[src/rtl/ikaopll_dac_mixacc.sv]
// Per-frame accumulator for the DAC stage: converts sign-magnitude operator
// outputs, applies class volume, and publishes saturated MO/RO/mix sums.
module ikaopll_dac_mixacc #(
    parameter int SMP_W    = 9,
    parameter int VOL_W    = 4,
    parameter int ACC_W    = 16,
    parameter int STRB_LEN = 9
) (
    input  logic                    i_EMUCLK,
    input  logic                    i_RST,
    input  logic                    i_phi1_NCEN_n,
    input  logic                    i_FRAME_START,
    input  logic                    i_SMP_VALID,
    input  logic                    i_SMP_CLASS,
    input  logic [SMP_W-1:0]        i_SMP,
    input  logic [VOL_W-1:0]        i_MOVOL,
    input  logic [VOL_W-1:0]        i_ROVOL,
    input  logic                    i_MUTE_MO,
    input  logic                    i_MUTE_RO,
    output logic signed [ACC_W-1:0] o_ACC_MO,
    output logic signed [ACC_W-1:0] o_ACC_RO,
    output logic signed [ACC_W-1:0] o_ACC_MIX,
    output logic                    o_ACC_STRB,
    output logic                    o_SAT,
    output logic [7:0]              o_FRAME_CNT
);

    localparam int TW = SMP_W + VOL_W + 1;
    localparam int SW = ((ACC_W > TW) ? ACC_W : TW) + 1;

    localparam logic signed [SW-1:0] ACC_MAX = SW'({1'b0, {(ACC_W-1){1'b1}}});
    localparam logic signed [SW-1:0] ACC_MIN = ~ACC_MAX;

    // {saturated, value}: add at a width that cannot overflow, then clamp
    function automatic logic [ACC_W:0] sat_add(
        input logic signed [ACC_W-1:0] a,
        input logic signed [TW-1:0]    t
    );
        logic signed [SW-1:0] s;
        s = SW'(a) + SW'(t);
        if (s > ACC_MAX) begin
            return {1'b1, ACC_MAX[ACC_W-1:0]};
        end else if (s < ACC_MIN) begin
            return {1'b1, ACC_MIN[ACC_W-1:0]};
        end
        return {1'b0, s[ACC_W-1:0]};
    endfunction

    logic signed [ACC_W-1:0] mo_q, mo_d;
    logic signed [ACC_W-1:0] ro_q, ro_d;
    logic signed [ACC_W-1:0] mix_q, mix_d;
    logic                    flag_q, flag_d;
    logic signed [ACC_W-1:0] out_mo_q, out_mo_d;
    logic signed [ACC_W-1:0] out_ro_q, out_ro_d;
    logic signed [ACC_W-1:0] out_mix_q, out_mix_d;
    logic                    sat_q, sat_d;
    logic [7:0]              cnt_q, cnt_d;
    logic [4:0]              strb_q, strb_d;

    logic                    sgn;
    logic signed [SMP_W-1:0] conv;
    logic [VOL_W-1:0]        vol;
    logic                    use_smp;
    logic signed [TW-1:0]    term;
    logic signed [TW-1:0]    t_mo, t_ro, t_mix;
    logic signed [ACC_W-1:0] b_mo, b_ro, b_mix;
    logic                    s_mo, s_ro, s_mix;

    always_comb begin
        sgn     = i_SMP[SMP_W-1];
        conv    = {sgn, i_SMP[SMP_W-2:0] ^ {(SMP_W-1){sgn}}};
        vol     = i_SMP_CLASS ? i_ROVOL : i_MOVOL;
        use_smp = i_SMP_VALID & ~(i_SMP_CLASS ? i_MUTE_RO : i_MUTE_MO);
        term    = TW'(conv) * $signed(TW'({1'b0, vol}));
        t_mo    = (use_smp & ~i_SMP_CLASS) ? term : '0;
        t_ro    = (use_smp & i_SMP_CLASS) ? term : '0;
        t_mix   = use_smp ? term : '0;
    end

    // A frame start publishes the old sums and restarts from this slot's term
    always_comb begin
        b_mo  = i_FRAME_START ? '0 : mo_q;
        b_ro  = i_FRAME_START ? '0 : ro_q;
        b_mix = i_FRAME_START ? '0 : mix_q;

        {s_mo, mo_d}   = sat_add(b_mo, t_mo);
        {s_ro, ro_d}   = sat_add(b_ro, t_ro);
        {s_mix, mix_d} = sat_add(b_mix, t_mix);

        flag_d = (i_FRAME_START ? 1'b0 : flag_q) | s_mo | s_ro | s_mix;

        out_mo_d  = out_mo_q;
        out_ro_d  = out_ro_q;
        out_mix_d = out_mix_q;
        sat_d     = sat_q;
        cnt_d     = cnt_q;
        strb_d    = (strb_q != 5'd0) ? strb_q - 5'd1 : 5'd0;

        if (i_FRAME_START) begin
            out_mo_d  = mo_q;
            out_ro_d  = ro_q;
            out_mix_d = mix_q;
            sat_d     = flag_q;
            cnt_d     = cnt_q + 8'd1;
            strb_d    = 5'(STRB_LEN);
        end
    end

    always_ff @(posedge i_EMUCLK or posedge i_RST) begin
        if (i_RST) begin
            mo_q      <= '0;
            ro_q      <= '0;
            mix_q     <= '0;
            flag_q    <= 1'b0;
            out_mo_q  <= '0;
            out_ro_q  <= '0;
            out_mix_q <= '0;
            sat_q     <= 1'b0;
            cnt_q     <= 8'd0;
            strb_q    <= 5'd0;
        end else if (!i_phi1_NCEN_n) begin
            mo_q      <= mo_d;
            ro_q      <= ro_d;
            mix_q     <= mix_d;
            flag_q    <= flag_d;
            out_mo_q  <= out_mo_d;
            out_ro_q  <= out_ro_d;
            out_mix_q <= out_mix_d;
            sat_q     <= sat_d;
            cnt_q     <= cnt_d;
            strb_q    <= strb_d;
        end
    end

    assign o_ACC_MO    = out_mo_q;
    assign o_ACC_RO    = out_ro_q;
    assign o_ACC_MIX   = out_mix_q;
    assign o_SAT       = sat_q;
    assign o_FRAME_CNT = cnt_q;
    assign o_ACC_STRB  = (strb_q != 5'd0);

endmodule

[config.mk]
export PLATFORM = ihp-sg13g2
export DESIGN_NAME = ikaopll_dac_mixacc
export DESIGN_NICKNAME = d
export VERILOG_FILES = /design/src/rtl/ikaopll_dac_mixacc.sv
export SDC_FILE = /design/constraint.sdc
export NUM_CORES = 1
export LEC_CHECK = 0
export ABC_AREA = 1
export BUFFER_PORTS_ARGS = -buffer_cell sg13g2_buf_2
export CORE_MARGIN = 35
export CORE_UTILIZATION = 38
export DETAILED_ROUTE_END_ITERATION = 8
export PLACE_DENSITY = 0.57
export REMOVE_ABC_BUFFERS = 1
export SYNTH_ARGS = -nofsm -noshare
export SYNTH_HDL_FRONTEND = slang
export SYNTH_SLANG_ARGS = --single-unit
[constraint.sdc]
create_clock -name i_EMUCLK -period 9.1 [get_ports i_EMUCLK]
set_input_delay 1.82 -clock i_EMUCLK [delete_from_list [all_inputs] [get_ports i_EMUCLK]]
set_output_delay 1.82 -clock i_EMUCLK [all_outputs]
set_load 0.03 [all_outputs]
Word level (Yosys, flattened, before mapping)
Index checks and enable logic that the tools add are counted.
Cells by class
  add/subtract/negate cells: 5
  $mul: 1
  $lt $le $gt $ge: 6
  multiplexer cells: 26
  bitwise logic cells: 10
  reduce and logical (&&, ||, !) cells: 2
Operator list (count)
  $mux W17: 9
  $add A16 B14 Y17: 3
  $gt A17 B16 Y1 const B: 3
  $lt A17 B16 Y1 const B: 3
  $mux W16: 3
  $mux W14: 3
  $mul A9 B5 Y14: 1
  $mux W5: 2
  $add A8 B1 Y8 const B: 1
  $mux W1: 8
  $xor A8 B8 Y8: 1
  $reduce_bool A5 Y1: 1
  $sub A5 B1 Y5 const B: 1
  $mux W4: 1
  $and A1 B1 Y1: 3
  $not A1 Y1: 3
  $or A1 B1 Y1: 3
  $reduce_and A2 Y1: 1
Word-level totals
  register bits after elaboration: 111
  input port bits: 25
  output and inout port bits: 58
  logic and storage cells: 60

Longest topological paths before layout
Gate-level depths: netlist of the first run.
  depth in word-level cells: 13
  depth in mapped cells: 42
  depth with buffers taken out: 39

Worst setup path after synthesis of the first run
No wires, ideal clock.
  path type: input-to-reg
  start: input i_SMP_CLASS
  end: register ro_q[9]
  library setup time: 128 ps
  arrival: 4435 ps
  data required time: 8972 ps
  slack: 4537 ps
  cell stages on the path: 36
  path buffers: 4
  cells stage by stage: buf_16 > inv_16 > nand2_1 > nand2_1 > buf_4 > nor2_1 > nand2_1 > xnor2_1 > nand2b_1 > nand2_1 > xor2_1 > xnor2_1 > inv_1 > nand2_1 > nand2_1 > xnor2_1 > a21oi_1 > o21ai_1 > nand2_1 > nand2b_1 > nand2_1 > nand2_1 > nand2_2 > nand2_2 > nand2_2 > nand2_2 > nand2_2 > nand2_2 > nand2_2 > nand2_2 > nand4_1 > nand3_1 > buf_8 > buf_16 > nand2_2 > a22oi_1
On the way
  longest elaborated chain between the ends: 10
RTL lines
  from (decl): line 14  | input logic i_SMP_CLASS,
  parallel branches: the longest is 4 deep, another holds $mul A9 B5 Y14
  $mux W14 *: line 76  | t_ro = (use_smp & i_SMP_CLASS) ? term : '0;
  $add A16 B14 Y17 *: line 40  | s = SW'(a) + SW'(t);
  $lt A17 B16 Y1: line 43  | end else if (s < ACC_MIN) begin
  $mux W1: line 43
  $mux W1: line 41  | if (s > ACC_MAX) begin
  $mux W17 *: line 46  | return {1'b0, s[ACC_W-1:0]};
  to (signal assigned): line 123  | ro_q <= ro_d;
  to (decl): line 50  | logic signed [ACC_W-1:0] ro_q, ro_d;
Mark *: on every way between the ends.
A chain may end at the register's enable or synchronous reset.

Worst setup path after layout of the first run
  start: input i_SMP_CLASS
  end: register mo_q[7]
On the way
  longest elaborated chain between the ends: 10
RTL lines
  parallel branches: the longest is 4 deep, another holds $mul A9 B5 Y14
  $mux W14 *: line 75  | t_mo = (use_smp & ~i_SMP_CLASS) ? term : '0;
  $add A16 B14 Y17 *: line 40
  $lt A17 B16 Y1: line 43
  $mux W1: line 43
  $mux W1: line 41
  $mux W17 *: line 46
  to (signal assigned): line 122  | mo_q <= mo_d;
  to (decl): line 49  | logic signed [ACC_W-1:0] mo_q, mo_d;
Marked as above.

==> flow_results.org, run 1 <==
** Run status
- The run finished, with violations left.
- Failing checks :: fanout limit

** Cells and area
- Of the cells placed in the final design, the portion with a size suffix greater than 1 is 14.4%.
- The number of antenna diodes in the final layout is 0.
- Final net count :: 1281
- Layout overhead on the synthesized area :: 9.70%
- Filler-free cell count of the finished design :: 1255
- Counting the fill cells in the layout gives 2406.

** Synthesis
- Main synth FF type :: sg13g2_dfrbpq_1
- Share of Yosys cell area claimed by the top area cell type :: 36.9%
- In this run, distinct cell masters in the synthesized netlist total 32.
- The largest total area in the synthesized netlist belongs to sg13g2_dfrbpq_1.
- By count the netlist is led by sg13g2_nor2_1, sg13g2_nand2_1, sg13g2_inv_1.
- Of the synthesized area, sequential elements account for 36.9%.
- Syn Inst Count :: 1129
- Synthesized cell area :: 0.0147 mm2
- Ys Warns :: 1
- Syn Area/Cell :: 13.0 um2
- By area the synthesized netlist is led by sg13g2_dfrbpq_1, sg13g2_nor2_1, sg13g2_nand2_1.
- Flops & latches, synth :: 111
- Cell with the most instances after synthesis :: sg13g2_nor2_1

** Route
- Final WL :: 29.0 mm
- WL/cell :: 23.1 um
- Number of routed nets with antenna violations :: 0
- In this run, the number of DRC markers left after iteration 0 of detailed routing was 275.
- Remaining DRCs :: 0
- For this block, the via count after detailed routing is 7114.
- Before antenna repair, the detailed router went through 4 iterations.
- Vias per cell :: 5.67

** Power
- Areal power density over the cells :: 110 mW/mm2
- Largest voltage drop on the vdd net :: 2230 uV
- Overall power consumption after layout is estimated at 1770 uW.
- The analysis attributes to cell leakage a power of 1.43 uW.

** Clock network
- The clock tree synthesis step divided the H-tree into 4 levels.
- The clock reaches the later pin of the worst-skew pair after 310 ps.
- TritonCTS built the clock tree.
- Clock-pin slew was measured on the worst setup and hold paths at 30 ps.
- The tree is rooted in a sg13g2_buf_8.
- Clock Tree Buf Depth :: 2
- Post-CTS repair changed the size of 0 cells.
- CTS saw 111 sinks.
- Clock tree synthesis inserted a total of 17 buffers.
- In this run the post-CTS setup repair buffer count came out at 0.
- Number of hold buffers added after CTS :: 0

** GRT
- For this run, the total global-route usage over all layers was measured as 5.36%.
- Initial antenna violation count :: 0
- Entering global routing, the biggest net connects 17 pins.
- Global-route wire length before repair :: 46.1 mm
- Via count of the first global-routing pass :: 7385
- Global route overflow :: 0

** Timing
- Total of endpoints with negative setup slack in the final report :: 0
- The worst pin sits at a relative slew slack of 83.6%.
- Number of hold violations in the final report :: 0
- Final clock period utilization by the worst path :: 61.3%
- Slew at the pin closest to its max-slew limit :: 412 ps
- Pins over their fanout limit :: 1
- For the final database, setup skew stands at 17.6 ps.
- After layout, the minimum clock period comes to 5580 ps.
- The max-slew violation count is 0.
- Adding up every negative setup slack in the final design gives 0 ps.
- Maximum clock frequency :: 179 MHz
- RSZ-0062 raised after global routing :: false

** Run
- Max-cap violations in this run came to 0.

** Min path
- The min-delay analysis places its worst path in the category flip-flop to flip-flop.
- The path with the worst hold slack has its endpoint at o_FRAME_CNT[7].
- The startpoint identified for the worst hold timing path is o_FRAME_CNT[7].
- Hold Crit Depth :: 1

** Die
- During tapcell insertion the tool placed 0 well taps.
- Vertical extent of the die :: 267 um
- Once the floorplan was initialized, standard cells occupied 38.9% of the core.
- The die covers 0.0712 mm2.
- # rows :: 51
- Core region area :: 0.0378 mm2
- 83 I/O pins were placed.
- The die is 267 um wide.

** Placed design
- HPWL after detailed placement :: 24.2 mm
- DP Cell Count :: 1237
- The congestion estimate from routability-driven global placement came to 0.506.
- Port buffer count :: 82

** Worst setup path
- Counting cells, the worst reg-to-reg path comes to 29.
- Maximum cell stage delay along the critical path :: 360 ps
- Setup slack, reg-to-reg :: 6130 ps
- Startpoint Class :: primary input
- Largest fanout of any net on the critical path :: 8
- Category of the worst setup path capture point :: flip-flop
- On the critical path, the stage with the largest delay is an instance of sg13g2_nand3_1.
- Critical register-to-register path startpoint :: mix_q[0]
- On the critical path the largest part of the delay comes from simple AND/OR/NAND/NOR gates.
- Most repeated library cell on the critical path :: sg13g2_nand2_1
- In this run the critical register-to-register path is captured at mix_q[2].
- The critical path contains buffers and inverters numbering 7 combined.
- Data on the critical path arrives at its endpoint at 5760 ps.
- Worst setup path class :: primary input to flip-flop
- At the worst endpoint, the required time is 9280 ps.
how the worst max path moves through the flow:
stage,from,end,slack (ps),cells after the start
2_1_floorplan,i_SMP_CLASS,mo_q[14],4120,29
3_3_place_gp,i_SMP_CLASS,mo_q[5],3300,39
3_5_place_dp,i_SMP_CLASS,mo_q[6],3260,39
4_1_cts,i_SMP_CLASS,mo_q[6],3590,39
5_1_grt,i_SMP_CLASS,mo_q[6],3030,39
6_report,i_SMP_CLASS,mo_q[7],3520,39
area by class of cell:
type | count | area, um2 | area share [%]
clock inverter | 1 | 5.44 | 0.0337
timing repair buffer | 154 | 1270 | 7.84
multi-input combinational | 843 | 7950 | 49.3
inverter | 129 | 733 | 4.54
clock buffer | 17 | 749 | 4.64
sequential | 111 | 5440 | 33.7
placed cells by master (no fill, tap or decap):
cell type,Yosys,layout
sg13g2_nand2_2,51,51
sg13g2_a21oi_1,85,85
sg13g2_nand2b_2,1,1
sg13g2_buf_16,2,16
sg13g2_and2_1,3,3
sg13g2_or2_1,5,5
sg13g2_a22oi_1,23,23
sg13g2_buf_2,3,82
sg13g2_a21oi_2,15,15
sg13g2_a21o_1,4,4
sg13g2_inv_16,1,1
sg13g2_nor2_1,180,180
sg13g2_inv_1,127,128
sg13g2_buf_1,29,72
sg13g2_nand2_1,162,162
sg13g2_xnor2_1,59,59
sg13g2_xor2_1,42,42
sg13g2_mux2_1,7,7
sg13g2_nor2b_1,30,30
sg13g2_nor4_1,2,2
sg13g2_nand2b_1,23,23
sg13g2_nor2b_2,1,1
sg13g2_nor2_2,12,12
sg13g2_nand3_1,80,80
sg13g2_nor3_1,13,13
sg13g2_o21ai_1,27,27
sg13g2_dfrbpq_1,111,111
sg13g2_inv_2,1,1
sg13g2_buf_8,10,1
sg13g2_nand3b_1,9,9
sg13g2_nand4_1,9,9
report_power, final:
group          total [uW]  internal [uW]  switching (uW)
Clock                 401            264             136
Combinational         532            195             337
Sequential            840            804            36.0
Total                1770           1260             509
kinds of logic after synthesis:
group,Yosys count,share of synthesized area [%]
flops,111,36.9
compound gates,154,10.4
mux,7,0.863
xor+xnor,101,9.96
simple gates,581,32.8
buf+inv,175,9.01
routing by layer:
metal   up-vias  global-route usage, %  wire length [um]
Metal1     3911                      -                 -
Metal2     3126                   12.7             15200
Metal3       77                   9.09             13400
Metal4        0                      0               478
Metal5        -                      0                 0
sequential cells by signal (all words and copies together) (netlist names):
| register | flops |
|---|---|
| mix_q | 16 |
| mo_q | 16 |
| o_FRAME_CNT | 8 |
| ro_q | 16 |
| o_ACC_MO | 16 |
| o_SAT | 1 |
| flag_q | 1 |
| strb_q | 5 |
| o_ACC_RO | 16 |
| o_ACC_MIX | 16 |
per-stage QoR:
step | util, % | hold WS [ps] | setup WS [ps] | cell area (um2)
5_1_grt | 42.7 | 301 | 3030 | 16100
3_3_place_gp | 40.7 | 274 | 3300 | 15400
4_1_cts | 42.7 | 283 | 3590 | 16100
3_5_place_dp | 40.7 | 275 | 3260 | 15400
2_1_floorplan | - | 272 | 4120 | 14100
6_report | 42.7 | 276 | 3520 | 16100
No activity file was read; power rests on OpenSTA's default activity.
==> inputs of run 2 (changes only) <==
- clock period: 9.1 -> 5.4 ns (I/O delays scaled with it)
==> run 2 against run 1 <==
The flow still finishes with violations (fanout limit). Largest cell class unchanged. Utilization hardly changed. First-iteration DRC count shrank 5.1%. Critical path type unchanged. Worst setup slack lost 2800 ps. Sequential cell count is the same. Count of clock-buffer cells in the layout is the same. Final area up 0.10%. Highest routed layer unchanged. Clock skew decreased by 1.3 ps.
==> flow_results.org, run 2 (same netlist as run 1, synthesis figures left out) <==
** Timing
- Final clock period utilization by the worst path :: 87.3%
- The max-slew violation count was 0.
- Setup repair after global routing left no endpoint under its margin.
- Time the worst path needs with I/O delays and setup :: 4720 ps
- For the pin with the worst max-slew slack, the measured transition is 400 ps.
- Number of hold violations in the final report :: 0
- Maximum clock frequency :: 212 MHz
- Setup TNS :: 0 ps
- Setup Skew :: 16.2 ps
- Setup violations remaining at the end of the flow were counted as 0.
- Slew HR :: 84.0%
- Pins over their fanout limit :: 1

** Cells and area
- Relative to the synthesized area, the layout overhead comes to 9.81%.
- Commonest cells after routing, fill and taps aside :: sg13g2_nor2_1, sg13g2_nand2_1, sg13g2_inv_1, sg13g2_dfrbpq_1, sg13g2_a21oi_1
- 0 antenna diodes ended up in the layout.
- Ratio of cells with drive above 1 in the final layout :: 14.5%
- After filler insertion, the fill cell instance count of the layout stands at 2444.
- The library cell used most frequently in the layout, excluding fill and tap cells, is sg13g2_nor2_1.
- The net count of the finished layout is 1283.

** Clock network
- Once the clock tree was built, the setup fixing pass inserted 0 buffers.
- Depth of the CTS H-tree :: 4
- Clock tree synthesis selected as its root buffer the cell sg13g2_buf_8.
- No sink is reached through more buffers than the 2 on the longest clock path.
- Number of buffers inserted during clock tree synthesis :: 17
- Gates resized during post-CTS repair numbered 0.
- TritonCTS built the clock tree.
- Buffers inserted to repair hold after CTS numbered 0.
- Clock sink total :: 111
- After clock tree synthesis, the clock-pin slew on the worst setup and hold paths is 30 ps.
- Latest clock arrival within the worst-skew pair :: 310 ps

** GRT
- Maximum number of pins on one net before global-route repair :: 17
- Global routing finished with a remaining overflow of 0.
- The number of global-route vias before repair is 7374.
- Initial antenna violation count :: 0
- Global-route wire length before repair :: 46.6 mm
- Global routing consumed, over all layers together, 5.43% of the routing resources.

** Min path
- Counting instances, the worst hold path has a depth of 1.
- Startpoint of the lowest-slack hold path :: o_FRAME_CNT[7]
- Endpoint, Worst Hold :: o_FRAME_CNT[7]
- In this run the worst hold path is classified as flip-flop to flip-flop.

** Worst setup path
- Setup slack, reg-to-reg :: 2520 ps
- In this run the critical register-to-register path is captured at mix_q[6].
- Largest fanout of any net on the critical path :: 8
- Most repeated library cell on the critical path :: sg13g2_nand2_1
- In this run the critical register-to-register path is launched from mix_q[0].
- Counting cells, the worst reg-to-reg path comes to 29.
- The largest single stage delay on the critical path is 350 ps.
- Standard cell with the maximum stage delay on the critical path :: sg13g2_nand3_1
- STA classifies the critical path startpoint as a primary input.
- STA puts the critical path data required time at 5590 ps.
- Category of the worst setup path capture point :: flip-flop
- WP data arrival :: 4910 ps
- Family with the most delay on the worst path :: simple AND/OR/NAND/NOR gates
- The critical path contains buffers and inverters numbering 6 combined.
- Worst setup path class :: primary input to flip-flop

** Route
- Remaining DRCs :: 0
- Metal3 layer wire length in the routed design :: 13.8 mm
- Metal2 wire length :: 15.4 mm
- Detailed-route via count :: 7214
- Number of routed nets with antenna violations :: 0
- Vias per cell :: 5.74
- After detailed routing, the average wire length per cell comes to 23.5 um.
- Detailed routing placed a total of 384 um of wire on Metal4.
- Detailed Route Iter0 Violations :: 261
- The pre-antenna-repair detailed-routing pass consisted of 4 iterations.
- Final WL :: 29.6 mm

** Die
- Starting density of the core :: 38.9%
- Die width :: 267 um
- Measured along the y axis, the die boundary spans 267 um.
- Core region area :: 0.0378 mm2
- Row generation in the floorplan step produced 51 rows.
- Tap insertion was completed with 0 tapcells.
- During I/O placement, the number of pins put on the boundary was 83.
- The floorplan step defined a die boundary enclosing 0.0712 mm2.

** Placed design
- Gp weighted congestion :: 0.507
- HPWL after detailed placement :: 24.5 mm
- Port buffer count :: 82

** Run status
- Failing checks :: fanout limit
- The flow ran to the end, but the final reports show violations.

** Run
- Max-cap violations in this run came to 0.

** Power
- Combinational Power Share :: 30.0%
- Net Sw Power :: 866 uW
- Across the VDD grid, the largest voltage drop is 5320 uV.
- Of the total power, the clock network draws 22.7%.
- Reported leakage power :: 1.42 uW
- Dividing total power by cell area gives a power density of 185 mW/mm2.
- Switching share of power :: 28.9%
- Share of power burned in registers :: 47.3%
- Final total power :: 2990 uW
- The internal portion of the total power is 2130 uW.
## run 2: changes by cell type in the layout (fill, tap and decap cells not counted), sizes merged
cell  previous run  this run
buf            171       173
## run 2: layer usage
layer,part of all wire (%),track usage (%),up-vias
Metal5,0,0,-
Metal4,1.3,0,0
Metal3,47,9.38,57
Metal2,52,12.6,3243
Metal1,-,-,3914
## run 2: power groups by stage
stage               sequential (uW)  clock [uW]  combinational (uW)
floorplan                      1520           0                 550
global placement               1430           0                 904
detailed placement             1430           0                 913
CTS                            1420         695                 915
global route                   1430         724                1010
finish                         1420         680                 899
## run 2: final cells by class
| class | instances | area (um2) | area share, % |
|---|---|---|---|
| Clock buffer | 17 | 749 | 4.64 |
| Clock inverter | 1 | 5.44 | 0.0337 |
| Inverter | 129 | 733 | 4.54 |
| Multi-Input combinational cell | 843 | 7950 | 49.2 |
| Sequential cell | 111 | 5440 | 33.6 |
| Timing Repair Buffer | 156 | 1280 | 7.94 |
## run 2: per-stage QoR
| stage | worst slack (ps) | std cells | area, um2 | utilization, % | hold slack (ps) |
|---|---|---|---|---|---|
| 6_report | 685 | 1257 | 16200 | 42.7 | 280 |
| 2_1_floorplan | 1160 | 1083 | 14100 | - | 272 |
| 3_3_place_gp | 487 | 1239 | 15400 | 40.7 | 272 |
| 3_5_place_dp | 390 | 1239 | 15400 | 40.7 | 271 |
| 4_1_cts | 711 | 1257 | 16200 | 42.7 | 283 |
| 5_1_grt | 286 | 1257 | 16200 | 42.7 | 292 |
## run 2: how the worst max path moves through the flow
stage | depth (start not counted) | end | slack (ps) | startpoint
6_report | 37 | mo_q[3] | 680 | i_SMP[8]
5_1_grt | 39 | mo_q[3] | 290 | i_SMP_CLASS
4_1_cts | 37 | mo_q[3] | 710 | i_SMP[8]
3_5_place_dp | 37 | mo_q[3] | 390 | i_SMP[8]
3_3_place_gp | 37 | mo_q[5] | 490 | i_SMP[8]
2_1_floorplan | 29 | mo_q[14] | 1160 | i_SMP_CLASS
==> inputs of run 3 (changes only) <==
- ABC_AREA: 1 -> default
==> run 3 against run 2 <==
Power grew 1.5%. Final cell count grew 16%. Area after synthesis grew 22%. Register-to-register slack lost 270 ps. Clock skew shrank 8.0 ps. Utilization shrank 0.80 points. Highest routed layer is now Metal5. Critical path type unchanged. First-iteration DRC count grew 85%. The run still ends with fanout limit unresolved. Final area grew 19%. Sequential cell count is the same. Clock power grew 2%. Hold slack gained 1.1 ps.
==> flow_results.org, run 3 <==
** Run status
- The run finished, with violations left.
- The final reports fail on fanout limit.

** Route
- For this run, design rule violations remaining after detail routing come to 0.
- For this block, the routed nets add up to 41.1 mm of wire.
- Metal3 layer wire length in the routed design :: 18.8 mm
- Total length of routed Metal4 wires :: 1.47 mm
- Metal2 wire length :: 20.8 mm
- Vias per cell :: 6.66
- DRT Pass-1 Iters :: 7
- Detailed-route via count :: 9744
- After detailed routing, the average wire length per cell comes to 28.1 um.
- Number of routed nets with antenna violations :: 0
- Detailed Route Iter0 Violations :: 483
- Top layer reached by signal wires :: Metal5

** Die
- The floorplan step set the die width to 288 um.
- The die is 288 um tall.
- Well Taps :: 0
- Row generation in the floorplan step produced 56 rows.
- For this configuration, the core starts out at a cell density of 39.2%.
- The floorplan step defined a core boundary enclosing 0.0460 mm2.
- Die Area :: 0.0828 mm2
- Top-level port count :: 83

** Worst setup path
- The largest single stage delay on the critical path is 420 ps.
- Worst setup path class :: primary input to flip-flop
- Counting buffers and inverters, the worst setup path is 24 cells deep.
- In this run the worst setup path terminates at ro_q[3].
- WP data arrival :: 5240 ps
- Largest fanout of any net on the critical path :: 8
- Family with the most delay on the worst path :: simple AND/OR/NAND/NOR gates
- Launching element of the worst setup path :: i_SMP[8]
- Critical path buffer and inverter count :: 4
- STA classifies the critical path endpoint as a flip-flop.
- Setup slack, reg-to-reg :: 2250 ps
- The startpoint identified for the worst register-to-register timing path is ro_q[0].
- STA classifies the critical path startpoint as a primary input.
- The most numerous cell type found on the critical path is sg13g2_nand2_1.
- Reg2reg end :: ro_q[3]
- Depth of the most critical reg-to-reg path :: 20
- Required arrival time at the worst endpoint :: 5580 ps
- CP cell instances :: buf_2, buf_2, xor2_1, buf_1, nand2_1, nand2_1, nand4_1, a221oi_1, or3_1, nand2_1, o21ai_1, xnor2_1, a21oi_1, nor4_2, a22oi_1, nor3_2, nand3_1, nand2_2, a21oi_2, nor2_2, nand2_2, buf_1, o21ai_1, mux2_1
- Standard cell with the maximum stage delay on the critical path :: sg13g2_xnor2_1

** Synthesis
- The netlist uses 38 different library cells.
- Averaged over all synthesized cells, the footprint is 13.2 um2.
- The most common cell in the synthesized netlist is sg13g2_nand2_1.
- The largest total area in the synthesized netlist belongs to sg13g2_dfrbpq_1.
- Ranked by total cell area, the synthesized netlist is headed by sg13g2_dfrbpq_1, sg13g2_o21ai_1, sg13g2_nand2_1.
- Synthesis inferred 111 register bits.
- Main synth FF type :: sg13g2_dfrbpq_1
- Share of Yosys cell area claimed by the top area cell type :: 30.2%
- In this run the cell area of the synthesized design comes to 0.0180 mm2.
- Ranking of synthesized cells by instance count :: sg13g2_nand2_1, sg13g2_o21ai_1, sg13g2_dfrbpq_1
- Synthesis handed over a netlist of 1367 instances.
- For this run, the number of Yosys warnings is 1.
- Sequential cell area fraction in the yosys report :: 30.2%

** Timing
- Setup TNS :: 0 ps
- RSZ-0062 raised after global routing :: false
- Derived from the worst setup path, the maximum achievable clock frequency is 198 MHz.
- Slew HR :: 77.4%
- The clock arrives with 8.19 ps of skew.
- Final clock period utilization by the worst path :: 93.6%
- Final max-slew violation count :: 0
- Pins over their fanout limit :: 1
- The number of endpoints with negative hold slack in the final report was 0.
- The worst path in the final design needs a cycle of 5060 ps, including I/O delays and setup.
- Slew at the pin closest to its max-slew limit :: 567 ps
- Setup violations remaining at the end of the flow were counted as 0.

** Clock network
- Clock sink total :: 111
- After clock tree synthesis, the clock-pin slew on the worst setup and hold paths is 30 ps.
- TritonCTS clock tree :: done
- The clock passes through at most 2 buffers.
- Depth of the CTS H-tree :: 4
- The tree is rooted in a sg13g2_buf_8.
- Resized Gates After CTS :: 0
- Number of hold buffers added after CTS :: 0
- In this run, CTS created clock tree buffers numbering 17.
- The later pin in the worst-skew pair is clocked with a latency of 310 ps.
- The number of setup buffers added after CTS is 0.

** Cells and area
- After routing the design area is 0.0193 mm2.
- Antenna cells :: 0
- Storage cell area :: 0.00544 mm2
- Leaving out fill and tap cells, the most frequent cells in the layout are sg13g2_nand2_1, sg13g2_o21ai_1, sg13g2_buf_1, sg13g2_dfrbpq_1, sg13g2_a21oi_1.
- Area used by multi-input combinational logic :: 0.0112 mm2
- Most common cell after layout, fill and taps aside :: sg13g2_nand2_1
- Final net count :: 1488
- The post-route netlist has 8.55% of its cells at a drive strength greater than 1.
- The area growth from synthesis to layout is 7.00%.
- Filler instances :: 2966

** Min path
- Class of the worst hold path :: flip-flop to flip-flop

** GRT
- Entering global routing, the biggest net connects 17 pins.
- Global route overflow :: 0
- Initial antenna violation count :: 0
- Total Routing Usage GR :: 6.41%
- Via count of the first global-routing pass :: 9552
- The first global-routing pass estimated 63.1 mm of wire.

** Placed design
- The congestion estimate from routability-driven global placement came to 0.493.
- HPWL after detailed placement :: 33.5 mm
- After detailed placement, the total cell area comes to 0.0185 mm2.
- Port buffering added 82 buffers.

** Run
- Across the run, the number of max-cap violations was 0.

** Power
- The analysis attributes to cell leakage a power of 1.75 uW.
- Areal power density over the cells :: 158 mW/mm2
- Across the VDD grid, the largest voltage drop is 3200 uV.
run 3: cell count changes in the layout (fill, tap and decap cells not counted), sizes merged, moves of 40 or more:
cell    change
o21ai     +126
nor2       -94
a221oi     +42
nor3       +45
buf        +46
inv        -84
nand2      -40
mux2       +45
run 3: worst min path at each step:
stage / from / to / cells after the start
global placement: o_FRAME_CNT[7] / o_FRAME_CNT[7] / 1
global route: o_ACC_MO[14] / o_ACC_MO[14] / 2
detailed placement: strb_q[4] / strb_q[4] / 2
floorplan: strb_q[4] / strb_q[4] / 2
finish: o_ACC_RO[11] / o_ACC_RO[11] / 2
CTS: strb_q[4] / strb_q[4] / 2
run 3: kinds of logic (layout without fill, tap and decap cells):
| family | count (synthesis) | in the layout | synth area share (%) |
|---|---|---|---|
| buf+inv | 170 | 265 | 7.64 |
| compound gates | 352 | 352 | 20.0 |
| flops | 111 | 111 | 30.2 |
| simple gates | 576 | 576 | 28.4 |
| mux | 52 | 52 | 5.23 |
| xor+xnor | 106 | 106 | 8.54 |
run 3: per-layer routing:
layer,global-route usage [%],up-vias
Metal2,15.3,4490
Metal4,0.140,4
Metal3,10.7,213
Metal1,-,5037
Metal5,0,-
run 3: worst register-to-register path: stages, from the launching register on:
cell and delay, ps:
sg13g2_dfrbpq_1 230, sg13g2_and3_1 180, sg13g2_o21ai_1 60, sg13g2_a21oi_1 150, sg13g2_a21oi_1 100, sg13g2_nor2_1 200
sg13g2_o21ai_1 130, sg13g2_a22oi_1 130, sg13g2_a21oi_1 130, sg13g2_a221oi_1 290, sg13g2_a21o_2 170, sg13g2_a22oi_1 90
sg13g2_nor3_2 170, sg13g2_nand3_1 200, sg13g2_nand2_2 100, sg13g2_a21oi_2 90, sg13g2_nor2_2 100, sg13g2_nand2_2 160
sg13g2_buf_1 190, sg13g2_o21ai_1 70, sg13g2_mux2_1 110
run 3: layout make-up:
class	count	share of cell area (%)
repair buffers	202	8.49
clock buffers	17	3.89
inverters	45	1.27
flip-flops and latches	111	28.2
multi-input cells	1086	58.1
clock inverters	1	0.0282
run 3: metrics by stage:
| stage | worst slack, ps | instances | total power (uW) | utilization [%] | hold WS (ps) |
|---|---|---|---|---|---|
| final | 345 | 1462 | 3040 | 41.9 | 282 |
| after detailed placement | 134 | 1444 | 2370 | 40.3 | 275 |
| after floorplan | 774 | 1242 | 2050 | - | 257 |
| after global placement | 223 | 1444 | 2350 | 40.3 | 271 |
| after CTS | 430 | 1462 | 3060 | 41.9 | 284 |
| after global routing | 43.7 | 1462 | 3200 | 41.9 | 298 |
run 3: power by group:
group,switching [uW],internal [uW]
sequential,89.3,1340
combinational,570,346
clock,247,444
total,907,2130
